`src/rtl/sd_sb_initiator.sv`:
```
// sd_sb_initiator
//   Host-side front end for a tagged scoreboard. Read requests get the
//   lowest free transaction id (txid), and the host item id is remembered
//   per txid. When the scoreboard answers, the stored item id is paired with
//   the returned data. Update requests pass straight through with txid 0 and
//   expect no answer.
//
// Parameters
//   width    data/mask bit width
//   items    scoreboard entry count
//   txid_sz  transaction-id width (2**txid_sz tags)
//   asz      item-id width
//
// Ports
//   clk, reset                 clock, asynchronous active-high reset
//   c_*                        host request (c_req_type 1=update, 0=read)
//   p_*                        request towards the scoreboard (registered)
//   r_*                        scoreboard read response
//   o_*                        read return to host (registered)
//   outstanding                number of reads in flight
//   err                        sticky unknown-txid flag
//
// Build option
//   SD_SB_INIT_ERRCHK_EN       when defined, responses carrying a txid that is
//                              not in flight are swallowed and set err until
//                              reset. Otherwise err is 0 and every response
//                              is forwarded.

module sd_sb_initiator #(
  parameter int width   = 32,
  parameter int items   = 32,
  parameter int txid_sz = 5,
  parameter int asz     = $clog2(items)
) (
  input  logic               clk,
  input  logic               reset,

  input  logic               c_srdy,
  output logic               c_drdy,
  input  logic               c_req_type,
  input  logic [width-1:0]   c_mask,
  input  logic [width-1:0]   c_data,
  input  logic [asz-1:0]     c_itemid,

  output logic               p_srdy,
  input  logic               p_drdy,
  output logic               p_req_type,
  output logic [txid_sz-1:0] p_txid,
  output logic [width-1:0]   p_mask,
  output logic [width-1:0]   p_data,
  output logic [asz-1:0]     p_itemid,

  input  logic               r_srdy,
  output logic               r_drdy,
  input  logic [txid_sz-1:0] r_txid,
  input  logic [width-1:0]   r_data,

  output logic               o_srdy,
  input  logic               o_drdy,
  output logic [asz-1:0]     o_itemid,
  output logic [width-1:0]   o_data,

  output logic [txid_sz:0]   outstanding,
  output logic               err
);

  localparam int ntags = 2 ** txid_sz;

  logic [ntags-1:0]   busy;
  logic [asz-1:0]     tag_table [ntags];

  logic [txid_sz-1:0] free_id;
  logic               txid_free;
  logic               c_accept;
  logic               rd_alloc;
  logic               r_accept;
  logic               r_forward;
  logic [ntags-1:0]   busy_set;
  logic [ntags-1:0]   busy_clr;
  logic [txid_sz:0]   busy_count;

  // Lowest-numbered free tag. Scanning downward lets the lowest index win.
  always_comb begin
    free_id   = '0;
    txid_free = 1'b0;
    for (int i = ntags - 1; i >= 0; i--) begin
      if (!busy[i]) begin
        free_id   = txid_sz'(i);
        txid_free = 1'b1;
      end
    end
  end

  // Reads additionally need a free tag; updates only need buffer space.
  assign c_drdy   = (~p_srdy | p_drdy) & (c_req_type | txid_free);
  assign c_accept = c_srdy & c_drdy;
  assign rd_alloc = c_accept & ~c_req_type;

  assign r_drdy   = ~o_srdy | o_drdy;
  assign r_accept = r_srdy & r_drdy;

`ifdef SD_SB_INIT_ERRCHK_EN
  logic r_known;
  assign r_known   = busy[r_txid];
  assign r_forward = r_accept & r_known;
`else
  assign r_forward = r_accept;
  assign err       = 1'b0;
`endif

  // Allocation looks at the registered busy vector, so a tag freed on this
  // edge only becomes allocatable from the next edge on. The allocated tag
  // is never the one being freed because it is not busy now.
  assign busy_set = rd_alloc ? ({{(ntags-1){1'b0}}, 1'b1} << free_id) : '0;
  assign busy_clr = r_accept ? ({{(ntags-1){1'b0}}, 1'b1} << r_txid)  : '0;

  // Reads in flight is simply the number of busy tags.
  always_comb begin
    busy_count = '0;
    for (int i = 0; i < ntags; i++) begin
      busy_count = busy_count + (txid_sz+1)'(busy[i]);
    end
  end
  assign outstanding = busy_count;

  // Control state: tag ownership and the two buffer valid flags.
  always_ff @(posedge clk or posedge reset) begin
    if (reset) begin
      busy   <= '0;
      p_srdy <= 1'b0;
      o_srdy <= 1'b0;
    end else begin
      busy <= (busy & ~busy_clr) | busy_set;
      if (c_accept)
        p_srdy <= 1'b1;
      else if (p_drdy)
        p_srdy <= 1'b0;
      if (r_forward)
        o_srdy <= 1'b1;
      else if (o_drdy)
        o_srdy <= 1'b0;
    end
  end

`ifdef SD_SB_INIT_ERRCHK_EN
  // Sticky flag for responses whose txid is not currently in flight.
  always_ff @(posedge clk or posedge reset) begin
    if (reset)
      err <= 1'b0;
    else if (r_accept && !r_known)
      err <= 1'b1;
  end
`endif

  // Payload registers and the txid table carry no reset; their contents are
  // only meaningful while the matching valid flag or busy bit is set.
  always_ff @(posedge clk) begin
    if (c_accept) begin
      p_req_type <= c_req_type;
      p_txid     <= c_req_type ? '0 : free_id;
      p_mask     <= c_mask;
      p_data     <= c_data;
      p_itemid   <= c_itemid;
    end
    if (rd_alloc)
      tag_table[free_id] <= c_itemid;
    if (r_forward) begin
      o_data   <= r_data;
      o_itemid <= tag_table[r_txid];
    end
  end

endmodule

```
`config.mk`:
```
export PLATFORM = ihp-sg13g2
export DESIGN_NAME = sd_sb_initiator
export DESIGN_NICKNAME = d
export VERILOG_FILES = /design/src/rtl/sd_sb_initiator.sv
export SDC_FILE = /design/constraint.sdc
export NUM_CORES = 1
export LEC_CHECK = 0
export BUFFER_PORTS_ARGS = -buffer_cell sg13g2_buf_2
export CAP_MARGIN = 30
export CORE_UTILIZATION = 55
export CTS_BUF_LIST = sg13g2_buf_2
export DETAILED_ROUTE_END_ITERATION = 8
export PLACE_DENSITY = 0.79
export SLEW_MARGIN = 20
export SYNTH_ARGS = -nofsm -noshare
export SYNTH_HDL_FRONTEND = slang
export SYNTH_SLANG_ARGS = --single-unit
```
`constraint.sdc`:
```
create_clock -name clk -period 5.8 [get_ports clk]
set_input_delay 1.16 -clock clk [delete_from_list [all_inputs] [get_ports clk]]
set_output_delay 1.16 -clock clk [all_outputs]
set_load 0.01 [all_outputs]
```
Word-level counts from Yosys, hierarchy flattened

Memories as Yosys holds them, arrays and structs flattened. A register that Yosys moved wholly into a read port is not among the register bits.
Cells that the tools add are included.
W data, S select, Z words.

Flip-flop bits (word level): 141
Bits in writable memories: 160
Bits of input ports: 113
Output and inout bits: 123
Logic and storage cells: 130
Memories: 1

Add/sub/neg operators: 31
Shift operators: 2
Muxes and demuxes: 72
Bitwise logic cells: 13
Reduce and logical (&&, ||, !) cells: 2

Memory list:

| memory    | words | width | rd ports | clocked after Yosys merged registers in | wr ports | line | text |
|---|---|---|---|---|---|---|---|
| tag_table | 32    | 5     | 1        | 1                                       | 1        | 70   | `logic [asz-1:0] tag_table [ntags];` |

Operators by type and width:

| operator               | count |
|---|---|
| $mux W5                | 32 |
| $add A6 B1 Y6          | 26 |
| $mux W32               | 2 |
| $shl A1 B5 Y32 const A | 2 |
| $mux W1                | 38 |
| $and A32 B32 Y32       | 1 |
| $not A32 Y32           | 1 |
| $or A32 B32 Y32        | 1 |
| $add A5 B1 Y6          | 1 |
| $add A4 B1 Y5          | 1 |
| $add A3 B1 Y4          | 1 |
| $and A1 B1 Y1          | 4 |
| $reduce_bool A2 Y1     | 2 |
| $add A2 B1 Y3          | 1 |
| $not A1 Y1             | 3 |
| $or A1 B1 Y1           | 3 |
| $add A1 B1 Y2          | 1 |

Longest topological paths before layout

Gate-level depths: netlist of the first run.

Depth after elaboration: 38
Gate-level depth with buffers: 20

Worst setup path after synthesis of the first run

OpenSTA, ideal clock, no wires.

Path type: reg-to-output
Start point: reg busy[13]
End point: out outstanding[4]
Arrival time: 2.269 ns
Required time: 4.640 ns
Path slack: 2.371 ns
Cell stages (with the launch flop): 17
Path buffers: 3
Path through: dfrbpq_1 buf_8 xnor2_1 xnor2_1 mux2_1 and4_1 buf_2 or3_1 a221oi_1 nand3_1 xnor2_1 or3_1 nand3_1 buf_4 nand3b_1 and4_1 a221oi_1

Cells in the longest elaborated chain, start to end: 19

Ends and longest elaborated chain:

| element                     | line | text |
|---|---|---|
| start, declared             | 69   | `logic [ntags-1:0] busy;` |
| start signal, assigned      | 133  | `busy <= (busy & ~busy_clr) \| busy_set;` |
| $add A6 B1 Y6 (19 in a row) | 121  | `busy_count = busy_count + (txid_sz+1)'(busy[i]);` |
| end, declared               | 63   | `output logic [txid_sz:0] outstanding,` |

No other way between the ends.

Worst setup path in the final report of the first run

Start point: reg busy[25]
End point: out outstanding[4]

Cells in the longest elaborated chain, start to end: 7

Ends and longest elaborated chain:

| element                    | line |
|---|---|
| $add A6 B1 Y6 (7 in a row) | 121 |

No other way between the ends.

==> run metrics, run 1 <==
status complete, but fails checks; failing checks max-fanout violations; antenna violations before repair 0; Peak VDD IR ~2100 uV; type of origin of the critical path flop; total negative setup slack 0 ps; R2R Setup Slk between 1500 and 2000 ps; num tapcells 0; pwr/cell area around 160 nW/um2; Via density 5.84; Final Hold Vio Count 0; Core Util, Final 0.647; Rel. slew slack 0.716; r2r endpoint p_mask[18]; Setup Crit Path Kind flop to output port; simple-gate area share of the yosys netlist 0.0894; Leakage 1280 nW; Area Overhead vs Synth 16.1%; ratio of cells with drive above 1 in the final layout 0.183; number of global-route vias before repair about 11000; Port Buf Inserts around 230; Initial Util 0.557; crit end category output port; post-synthesis xor/xnor area fraction 0.0244; cts bufs inserted between 80 and 90; top post-synthesis cells by area dfrbpq_1 (54%), mux2_1 (18%), mux4_1 (6.8%); HP Class flop to flop; Area after DPL approximately 31000 um2; Synth area leader dfrbpq_1; largest family of logic cells by synthesized area multiplexers; routed wire length between 50000 and 60000 um; achievable clock frequency around 0.22 GHz; clk sink count about 310; Clock Skews about 40 ps; CTS max path bufs 3; Tmin final approximately 4600 ps; Final Wtd Congestion roughly 0.54; CTS tree done; gr usage total 0.102; arrival time worst endpoint roughly 3400 ps; cts repair resizes 0; most frequent cells after synthesis dfrbpq_1 (306), mux2_1 (273), buf_1 (96); CP Launch Point busy[25]; antenna viol nets, final 0; period utilization 0.788; largest net degree at the start of global routing 17; Detailed Route Iter0 Violations around 560; Die X 260 um; worst r2r src busy[7]; DR WL/cell approximately 29 um; clock slew at reported path FFs around 60 ps; Mean Syn Cell Area ~22 um2; area of the mapped netlist 27900 um2; # diodes 0; top_reg_cell synth dfrbpq_1; Synth warnings 1; Final HPWL DP ~42000 um; most frequent cell after synthesis dfrbpq_1; Worst-Skew Late Latency 500 ps; worst setup path end outstanding[4]; H-tree depth 4; DR DRC count 0; fin area around 32000 um2; max-fanout violation count 1; Max-Cap Viols 0; setup violators final 0; post-synthesis compound-gate area fraction 0.0536; CTS Hold Bufs 0; DR vias ~11000; CP Max Fanout 8; core footprint between 50000 and 60000 um2; number of setup buffers added after CTS 0; CTS Root Cell buf_2; RSZ-0062 raised after global routing false; Worst-Margin Slew 712 ps; DRT Pass-1 Iters 5; flop and latch count out of synthesis 306; Boundary Pins 236; Slew Viols, Final 0; Reg2Reg Depth 19; post-synthesis mux area share 0.246; Cells after Synth ~1300; die area 67700 um2; Layout Nets around 1900; sequential-to-total area share from yosys stat 0.537; Die Y about 260 um; library cells used by synthesis 36; worst endpoint required time 4640 ps; Yosys top cell area share 0.537; total gr overflow 0; Cell Rows 59; first-pass GRT wire length slightly above 80000 um
==> cell type report <==
cell class | count | area [um2]
inverters | 24 | 131
fillers | 2407 | 17700
clock buffers | 97 | 880
flip-flops and latches | 306 | 15000
repair buffers | 312 | 2690
clock inverters | 38 | 212
tie cells | 273 | 1980
multi-input cells | 799 | 11500
==> metal layers <==
metal	wire (um)	GRT usage
Metal2	29700	0.266
Metal5	29	0
Metal4	1850	0.00445
Metal3	22000	0.151
==> report_power, final <==
group	switching, mW	internal, mW
sequential	0.0997	3.15
clock	0.527	0.347
combinational	0.604	0.541
==> state kept, by name (all words and copies together) (netlist names), 5 cells and up <==
register and count:
p_mask 32, busy 32, tag_table 160, p_data 32, o_itemid 5, o_data 32, p_txid 5, p_itemid 5
==> logic make-up after synthesis <==
group | Yosys count
flops | 306
buf+inv | 146
mux | 323
other cells | 2
compound gates | 151
xor+xnor | 47
simple gates | 278
==> placed cells by master, fill, tap and decap left out, types with 3 or more instances in the layout <==
cell type / synthesis / routed
buf_2: 11 / 331
dfrbpq_1: 306 / 306
mux2_1: 273 / 273
tiehi: 1 / 272
buf_1: 96 / 78
o21ai_1: 77 / 77
nand2_1: 60 / 60
inv_1: 24 / 59
mux4_1: 50 / 50
and2_1: 48 / 48
a21oi_1: 42 / 42
nand2b_1: 41 / 41
xnor2_1: 38 / 38
nor2_1: 30 / 30
or2_1: 23 / 23
nor2b_1: 15 / 15
nand3_1: 15 / 15
a21o_1: 11 / 11
a221oi_1: 11 / 11
xor2_1: 9 / 9
or3_1: 8 / 8
a22oi_1: 8 / 8
nor3_1: 8 / 8
and3_1: 7 / 7
nand4_1: 7 / 7
and4_1: 4 / 4
or4_1: 4 / 4
nor4_1: 4 / 4
inv_2: 0 / 3
==> metrics by stage <==
stage | hold WS [ps] | cells | power [mW] | worst slack [ps]
2_1_floorplan | 287 | 1524 | 4.12 | 2370
3_3_place_gp | 275 | 1714 | 4.39 | 1940
3_5_place_dp | 277 | 1714 | 4.44 | 1810
4_1_cts | 293 | 1849 | 5.28 | 1270
5_1_grt | 314 | 1849 | 5.49 | 918
6_report | 287 | 1849 | 5.28 | 1230
==> worst max-delay path, stage by stage, from the launching register on <==
cell and delay (ps):
dfrbpq_1 240, xnor2_1 150, xnor2_1 240, xnor2_1 360
xnor2_1 270, or3_1 210, a21o_1 170, a22oi_1 100
a221oi_1 260, or3_1 160, nand3_1 220, nand3b_1 150
nand3_1 110, a221oi_1 160, buf_2 130
==> worst min-delay path by stage <==
stage / start / cells after the start / slack, ps / end
2_1_floorplan: o_itemid[0] / 2 / 290 / o_itemid[0]
4_1_cts: o_itemid[4] / 2 / 290 / o_itemid[4]
3_3_place_gp: o_itemid[4] / 2 / 270 / o_itemid[4]
6_report: o_itemid[0] / 2 / 290 / o_itemid[0]
3_5_place_dp: o_itemid[4] / 2 / 280 / o_itemid[4]
5_1_grt: o_itemid[3] / 2 / 310 / o_itemid[3]
Note: power is estimated with default switching activity, not from simulation.
==> run 2, diff against run 1 <==
--- a/config.mk
+++ b/config.mk
@@ -7,10 +7,10 @@
 export LEC_CHECK = 0
 export BUFFER_PORTS_ARGS = -buffer_cell sg13g2_buf_2
 export CAP_MARGIN = 30
-export CORE_UTILIZATION = 55
+export CORE_UTILIZATION = 53
 export CTS_BUF_LIST = sg13g2_buf_2
 export DETAILED_ROUTE_END_ITERATION = 8
-export PLACE_DENSITY = 0.79
+export PLACE_DENSITY = 0.8
 export SLEW_MARGIN = 20
 export SYNTH_ARGS = -nofsm -noshare
 export SYNTH_HDL_FRONTEND = slang
==> constraint.sdc (replaced) <==
create_clock -name clk -period 4 [get_ports clk]
set_input_delay 0.8 -clock clk [delete_from_list [all_inputs] [get_ports clk]]
set_output_delay 0.8 -clock clk [all_outputs]
set_load 0.01 [all_outputs]
==> run metrics, run 2 (same netlist as run 1, synthesis figures left out) <==
Tmin final ~3800 ps; CP max stage cell dfrbpq_2; Via density 5.85 (+0.12%); most frequent cells in the layout buf_2 (342), dfrbpq_1 (302), mux2_1 (273); Clock power frac 0.163 (-0.003); die area 69900 um2 (+3.3%); H-tree depth 4 (unchanged); Worst Path Buf+Inv 4 (+3); Rel. slew slack 0.705 (-0.0113); family with the most delay on the worst path compound AO/OA/AOI/OAI gates; clk sink count 306 (unchanged); commonest non-fill, non-tap cell in the layout buf_2; setup violators final 0 (unchanged); Logic pwr share 0.229 (+0.012); Slew Viols, Final 0 (unchanged); max reg flops 160 (unchanged); Die Y 264 um (+1.6%); Boundary Pins 236 (unchanged); Worst-Margin Slew 740 ps (+28.3 ps); gr usage total 0.0985 (-0.00381); Seq pwr share 0.607 (-0.010); Worst path max stage delay 230 ps (-130 ps); routed wire length 54400 um (+1.6%); Final HPWL DP 42100 um (+0.97%); Cell Rows 60 (+1.7%); switching share of total power 0.236 (+0.00224); CTS tree done; status complete, but fails checks; DR DRC count 0 (unchanged); largest net degree at the start of global routing 17 (unchanged); RSZ-0062 raised after global routing true; pwr/cell area 237 nW/um2 (+46%); Core Util, Final 0.630 (-0.0166); HP Class flop to flop; Layout Nets 1957 (+2.0%); total chip power 7.77 mW (+47%); first-pass GRT wire length 80900 um (-0.73%); Max-Cap Viols 0 (unchanged); CP Max Fanout 6 (-2); CP cell instances buf_8, xnor2_1, a21oi_2, o21ai_1, a22oi_1, buf_2, or3_1, a221oi_1, nand3_1, xor2_1, buf_2, a221oi_1, a21o_1, nand3_1, a221oi_1, buf_2; num tapcells 0 (unchanged); DR vias 11000 (+2.0%); Setup Crit Path Kind flop to output port; Port Buf Inserts 234 (unchanged); Clock Skews 35.9 ps (-4.05 ps); Final Hold Vio Count 0 (unchanged); Final Wtd Congestion 0.518 (-3.5%); Power Internal 5.94 mW (+47%); Die X 264 um (+1.6%); number of global-route vias before repair 11200 (-1.1%); worst endpoint required time 3200 ps (-1440 ps); period utilization 0.950; max-fanout violation count 1 (unchanged); Initial Util 0.537 (-0.0196); CTS Root Cell buf_2; achievable clock frequency ~0.26 GHz; DR WL/cell 28.9 um (-0.26%); clock slew at reported path FFs 70 ps (about the same); # diodes 0 (unchanged); total gr overflow 0 (unchanged); cts bufs inserted 89 (unchanged); core footprint 51900 um2 (+3.7%); Leakage 1390 nW (+8.2%); total negative setup slack 0 ps (unchanged); antenna viol nets, final 0 (unchanged); failing checks max-fanout violations; antenna violations before repair 1 (+1); Detailed Route Iter0 Violations 596 (+6.8%); Peak VDD IR 2820 uV (+32%); Top reg by flops tag_table; crit end category output port; ratio of cells with drive above 1 in the final layout 0.191 (+0.00785); Net Switching 1.83 mW (+49%); type of origin of the critical path flop; arrival time worst endpoint 3000 ps (-410 ps); CTS max path bufs 3 (unchanged); Worst-Skew Late Latency 490 ps (about the same); DRT Pass-1 Iters 5 (unchanged); Area Overhead vs Synth 17.3%
-- run 2: cell count changes in the layout (fill, tap and decap cells not counted), sizes merged --
| cell | delta |
|---|---|
| inv | -5 |
| buf | +39 |
-- run 2: worst reg2reg max path: stages (launching register included) --
cell	delay [ps]
dfrbpq_2	230
buf_8	90
xnor2_1	130
a21oi_2	60
o21ai_1	160
a22oi_1	160
buf_2	140
or3_1	160
a221oi_1	220
nand3_1	200
xor2_1	150
buf_2	120
a22oi_1	130
or3_1	140
nand2_1	90
a21oi_2	210
buf_2	200
buf_1	220
mux2_1	220
-- run 2: layer usage --
metal	vias to the layer above	part of all wire	track usage	wire length (um)
Metal1	5637	-	-	-
Metal4	2	0.033	0.00117	1820
Metal5	-	0.00039	0	21
Metal3	321	0.40	0.145	21900
Metal2	5058	0.56	0.259	30700
-- run 2: layout make-up --
cell class	count	area, um2
Timing Repair Buffer	351	3010
Tie cell	273	1980
Multi-Input combinational cell	799	11600
Clock buffer	97	880
Inverter	24	132
Sequential cell	306	15000
Fill cell	2515	19200
Clock inverter	33	185
-- run 2: worst paths after layout --
kind / start / end / slack, ps / cells past startpoint
worst max-delay path: busy[3] / outstanding[4] / 200 / 16
worst min register to register: o_itemid[3] / o_itemid[3] / 290 / 2
worst min-delay path: o_itemid[3] / o_itemid[3] / 290 / 2
max in group asynchronous: reset / busy[27] / 2620 / 4
min in group asynchronous: reset / busy[3] / 720 / 2
worst max register to register: busy[3] / p_mask[21] / 850 / 18
-- run 2: through the flow --
step	instance area, um2	hold WS [ps]	cells	setup WS (ps)
3_5_place_dp	31300	277	1715	312
4_1_cts	32400	294	1849	34.6
3_3_place_gp	31300	275	1715	466
2_1_floorplan	29900	287	1524	931
6_report	32700	291	1883	198
5_1_grt	32700	321	1883	-80.2
-- run 2: power groups by stage --
stage               Combinational (mW)  Clock (mW)  Sequential, mW
finish                            1.78        1.27            4.72
CTS                               1.67        1.27            4.72
global placement                  1.59           0            4.77
floorplan                         1.22           0            4.76
global route                      1.93        1.41            4.74
detailed placement                1.64           0            4.78
-- run 2: what timing repair did --
| action | CTS | global route |
|---|---|---|
| hold buffers | 0 | 0 |
| setup buffers | 4 | 34 |
| endpoints found under the setup margin | 3 | 6 |
| pin swaps | 2 | 25 |
| resized for setup | 0 | 15 |
==> run 3, diff against run 2 <==
--- a/config.mk
+++ b/config.mk
@@ -7,10 +7,10 @@
 export LEC_CHECK = 0
 export BUFFER_PORTS_ARGS = -buffer_cell sg13g2_buf_2
 export CAP_MARGIN = 30
-export CORE_UTILIZATION = 53
-export CTS_BUF_LIST = sg13g2_buf_2
+export CORE_UTILIZATION = 52
+export CTS_CLUSTER_DIAMETER = 80
 export DETAILED_ROUTE_END_ITERATION = 8
-export PLACE_DENSITY = 0.8
+export PLACE_DENSITY = 0.78
 export SLEW_MARGIN = 20
 export SYNTH_ARGS = -nofsm -noshare
 export SYNTH_HDL_FRONTEND = slang
==> run metrics, run 3 (same netlist as run 1, synthesis figures left out) <==
status finished, final reports clean; Final Wtd Congestion 0.516 (-0.33%); clock slew at reported path FFs 30 ps (-40 ps); cts bufs inserted 48 (-46%); setup violators final 0 (unchanged); worst r2r src busy[3]; routed wire length 54400 um (about the same); Core Util, Final 0.639 (+0.00843); DR DRC count 0 (unchanged); worst endpoint required time 3200 ps (about the same); hold path depth 2 (unchanged); Detailed Route Iter0 Violations 508 (-15%); CP Launch Point busy[3]; Layout Nets 1897 (-3.1%); num tapcells 0 (unchanged); CTS Hold Bufs 0 (unchanged); Max-Cap Viols 0 (unchanged); antenna viol nets, final 0 (unchanged); Final HPWL DP 42600 um (+1.1%); number of global-route vias before repair 11200 (-0.19%); max-fanout violation count 0 (-1); most frequent cells in the layout dfrbpq_1 (306), mux2_1 (273), tiehi (272); Die Y 267 um (+0.83%); DR WL/cell 30.5 um (+5.5%); die area 71100 um2 (+1.7%); Rel. slew slack 0.724 (+0.0189); Initial Util 0.532 (-0.00557); Setup Crit Path Kind flop to output port; Hold Crit Start o_itemid[4]; H-tree depth 3 (-1); DR vias 10700 (-2.7%); first-pass GRT wire length 81800 um (+1.1%); Area Overhead vs Synth 20.1%; total gr overflow 0 (unchanged); commonest non-fill, non-tap cell in the layout dfrbpq_1; Clock Skews 10.4 ps (-25.5 ps); core footprint 52500 um2 (+1.0%); # diodes 0 (unchanged); Layout Cells excl Fill 1785 (-5.2%); total chip power 8.98 mW (+16%); HP Class flop to flop; Peak VDD IR 5070 uV (+80%); gr usage total 0.0969 (-0.00160); Tmin final 3790 ps (-15.2 ps); Cell Rows 60 (unchanged); ratio of cells with drive above 1 in the final layout 0.165 (-0.0259); clk sink count 306 (unchanged); period utilization 0.947 (-0.00380); CTS tree done; Reg2Reg Depth 20 (+2); arrival time worst endpoint 2990 ps (about the same); Worst-Margin Slew 693 ps (-47.5 ps); CTS Root Cell buf_8; Worst-Skew Late Latency 310 ps (-180 ps); Port Buf Inserts 234 (unchanged); largest net degree at the start of global routing 9 (-8); Via density 6.01 (+2.6%); Top reg by flops tag_table; Boundary Pins 236 (unchanged); achievable clock frequency 0.264 GHz (+0.40%); CP Max Fanout 8 (+2); total negative setup slack 0 ps (unchanged); Final Hold Vio Count 0 (unchanged); type of origin of the critical path flop; max reg flops 160 (unchanged); CTS max path bufs 3 (unchanged); Leakage 1410 nW (+1.3%); pwr/cell area 268 nW/um2 (+13%); Slew Viols, Final 0 (unchanged); DRT Pass-1 Iters 5 (unchanged); fillcell total 2497 (-0.72%); dpl cells 1717 (+0.12%); crit end category output port; antenna violations before repair 0 (-1); Die X 267 um (+0.83%)
## run 3: changes by cell type in the layout (fill, tap and decap cells not counted), moves of 3 or more
cell,delta
a21oi_1,+3
a21oi_2,-3
buf_1,-12
buf_16,+40
buf_2,-103
buf_8,+8
dfrbpq_1,+4
dfrbpq_2,-4
inv_1,-29
inv_2,-3
## run 3: final timing paths
path,endpoint,slack [ps]
max in group asynchronous,busy[28],2580
max reg2reg,p_data[6],680
min in group asynchronous,busy[18],860
min,o_itemid[4],280
min reg2reg,o_itemid[4],280
max,outstanding[4],210
## run 3: metrics by stage
stage / worst slack (ps) / instance area [um2] / hold WS (ps)
floorplan: 931 / 29900 / 287
global placement: 497 / 31300 / 276
detailed placement: 235 / 31300 / 277
CTS: 61.2 / 33400 / 285
global route: -30.8 / 33500 / 301
finish: 213 / 33500 / 281
## run 3: repair_timing
action	CTS	global route
pin swaps	1	10
gates resized for setup	0	1
setup buffers	1	16
endpoints found under the setup margin	2	4
## run 3: worst max-delay path: stages, from the launching register on
cell	delay, ps
dfrbpq_1	210
buf_2	140
xnor2_1	120
a21oi_1	70
o21ai_1	170
a22oi_1	160
buf_1	170
or3_1	260
a21o_1	170
a22oi_1	150
a221oi_1	120
buf_2	120
buf_1	70
o21ai_1	140
nand3_1	150
nand3b_1	120
a21oi_1	80
a221oi_1	160
buf_2	120
## run 3: cell type report
class	count	area, um2	area share
inverters	24	131	0.00390
clock inverters	2	18.1	0.000541
flip-flops and latches	306	15000	0.447
tie cells	273	1980	0.0591
clock buffers	49	2030	0.0605
multi-input cells	799	11500	0.344
repair buffers	332	2840	0.0848
## run 3: power by group
group | switching (mW) | internal, mW
Clock | 0.876 | 1.62
Sequential | 0.146 | 4.61
Combinational | 0.915 | 0.815
## run 3: metal layers
| layer | part of all wire | vias to the layer above | track usage | routed length [um] |
|---|---|---|---|---|
| Metal5 | 0.00042 | - | 0 | 23 |
| Metal1 | - | 5488 | - | - |
| Metal4 | 0.035 | 6 | 0.00450 | 1880 |
| Metal2 | 0.56 | 4921 | 0.249 | 30200 |
| Metal3 | 0.41 | 304 | 0.145 | 22300 |
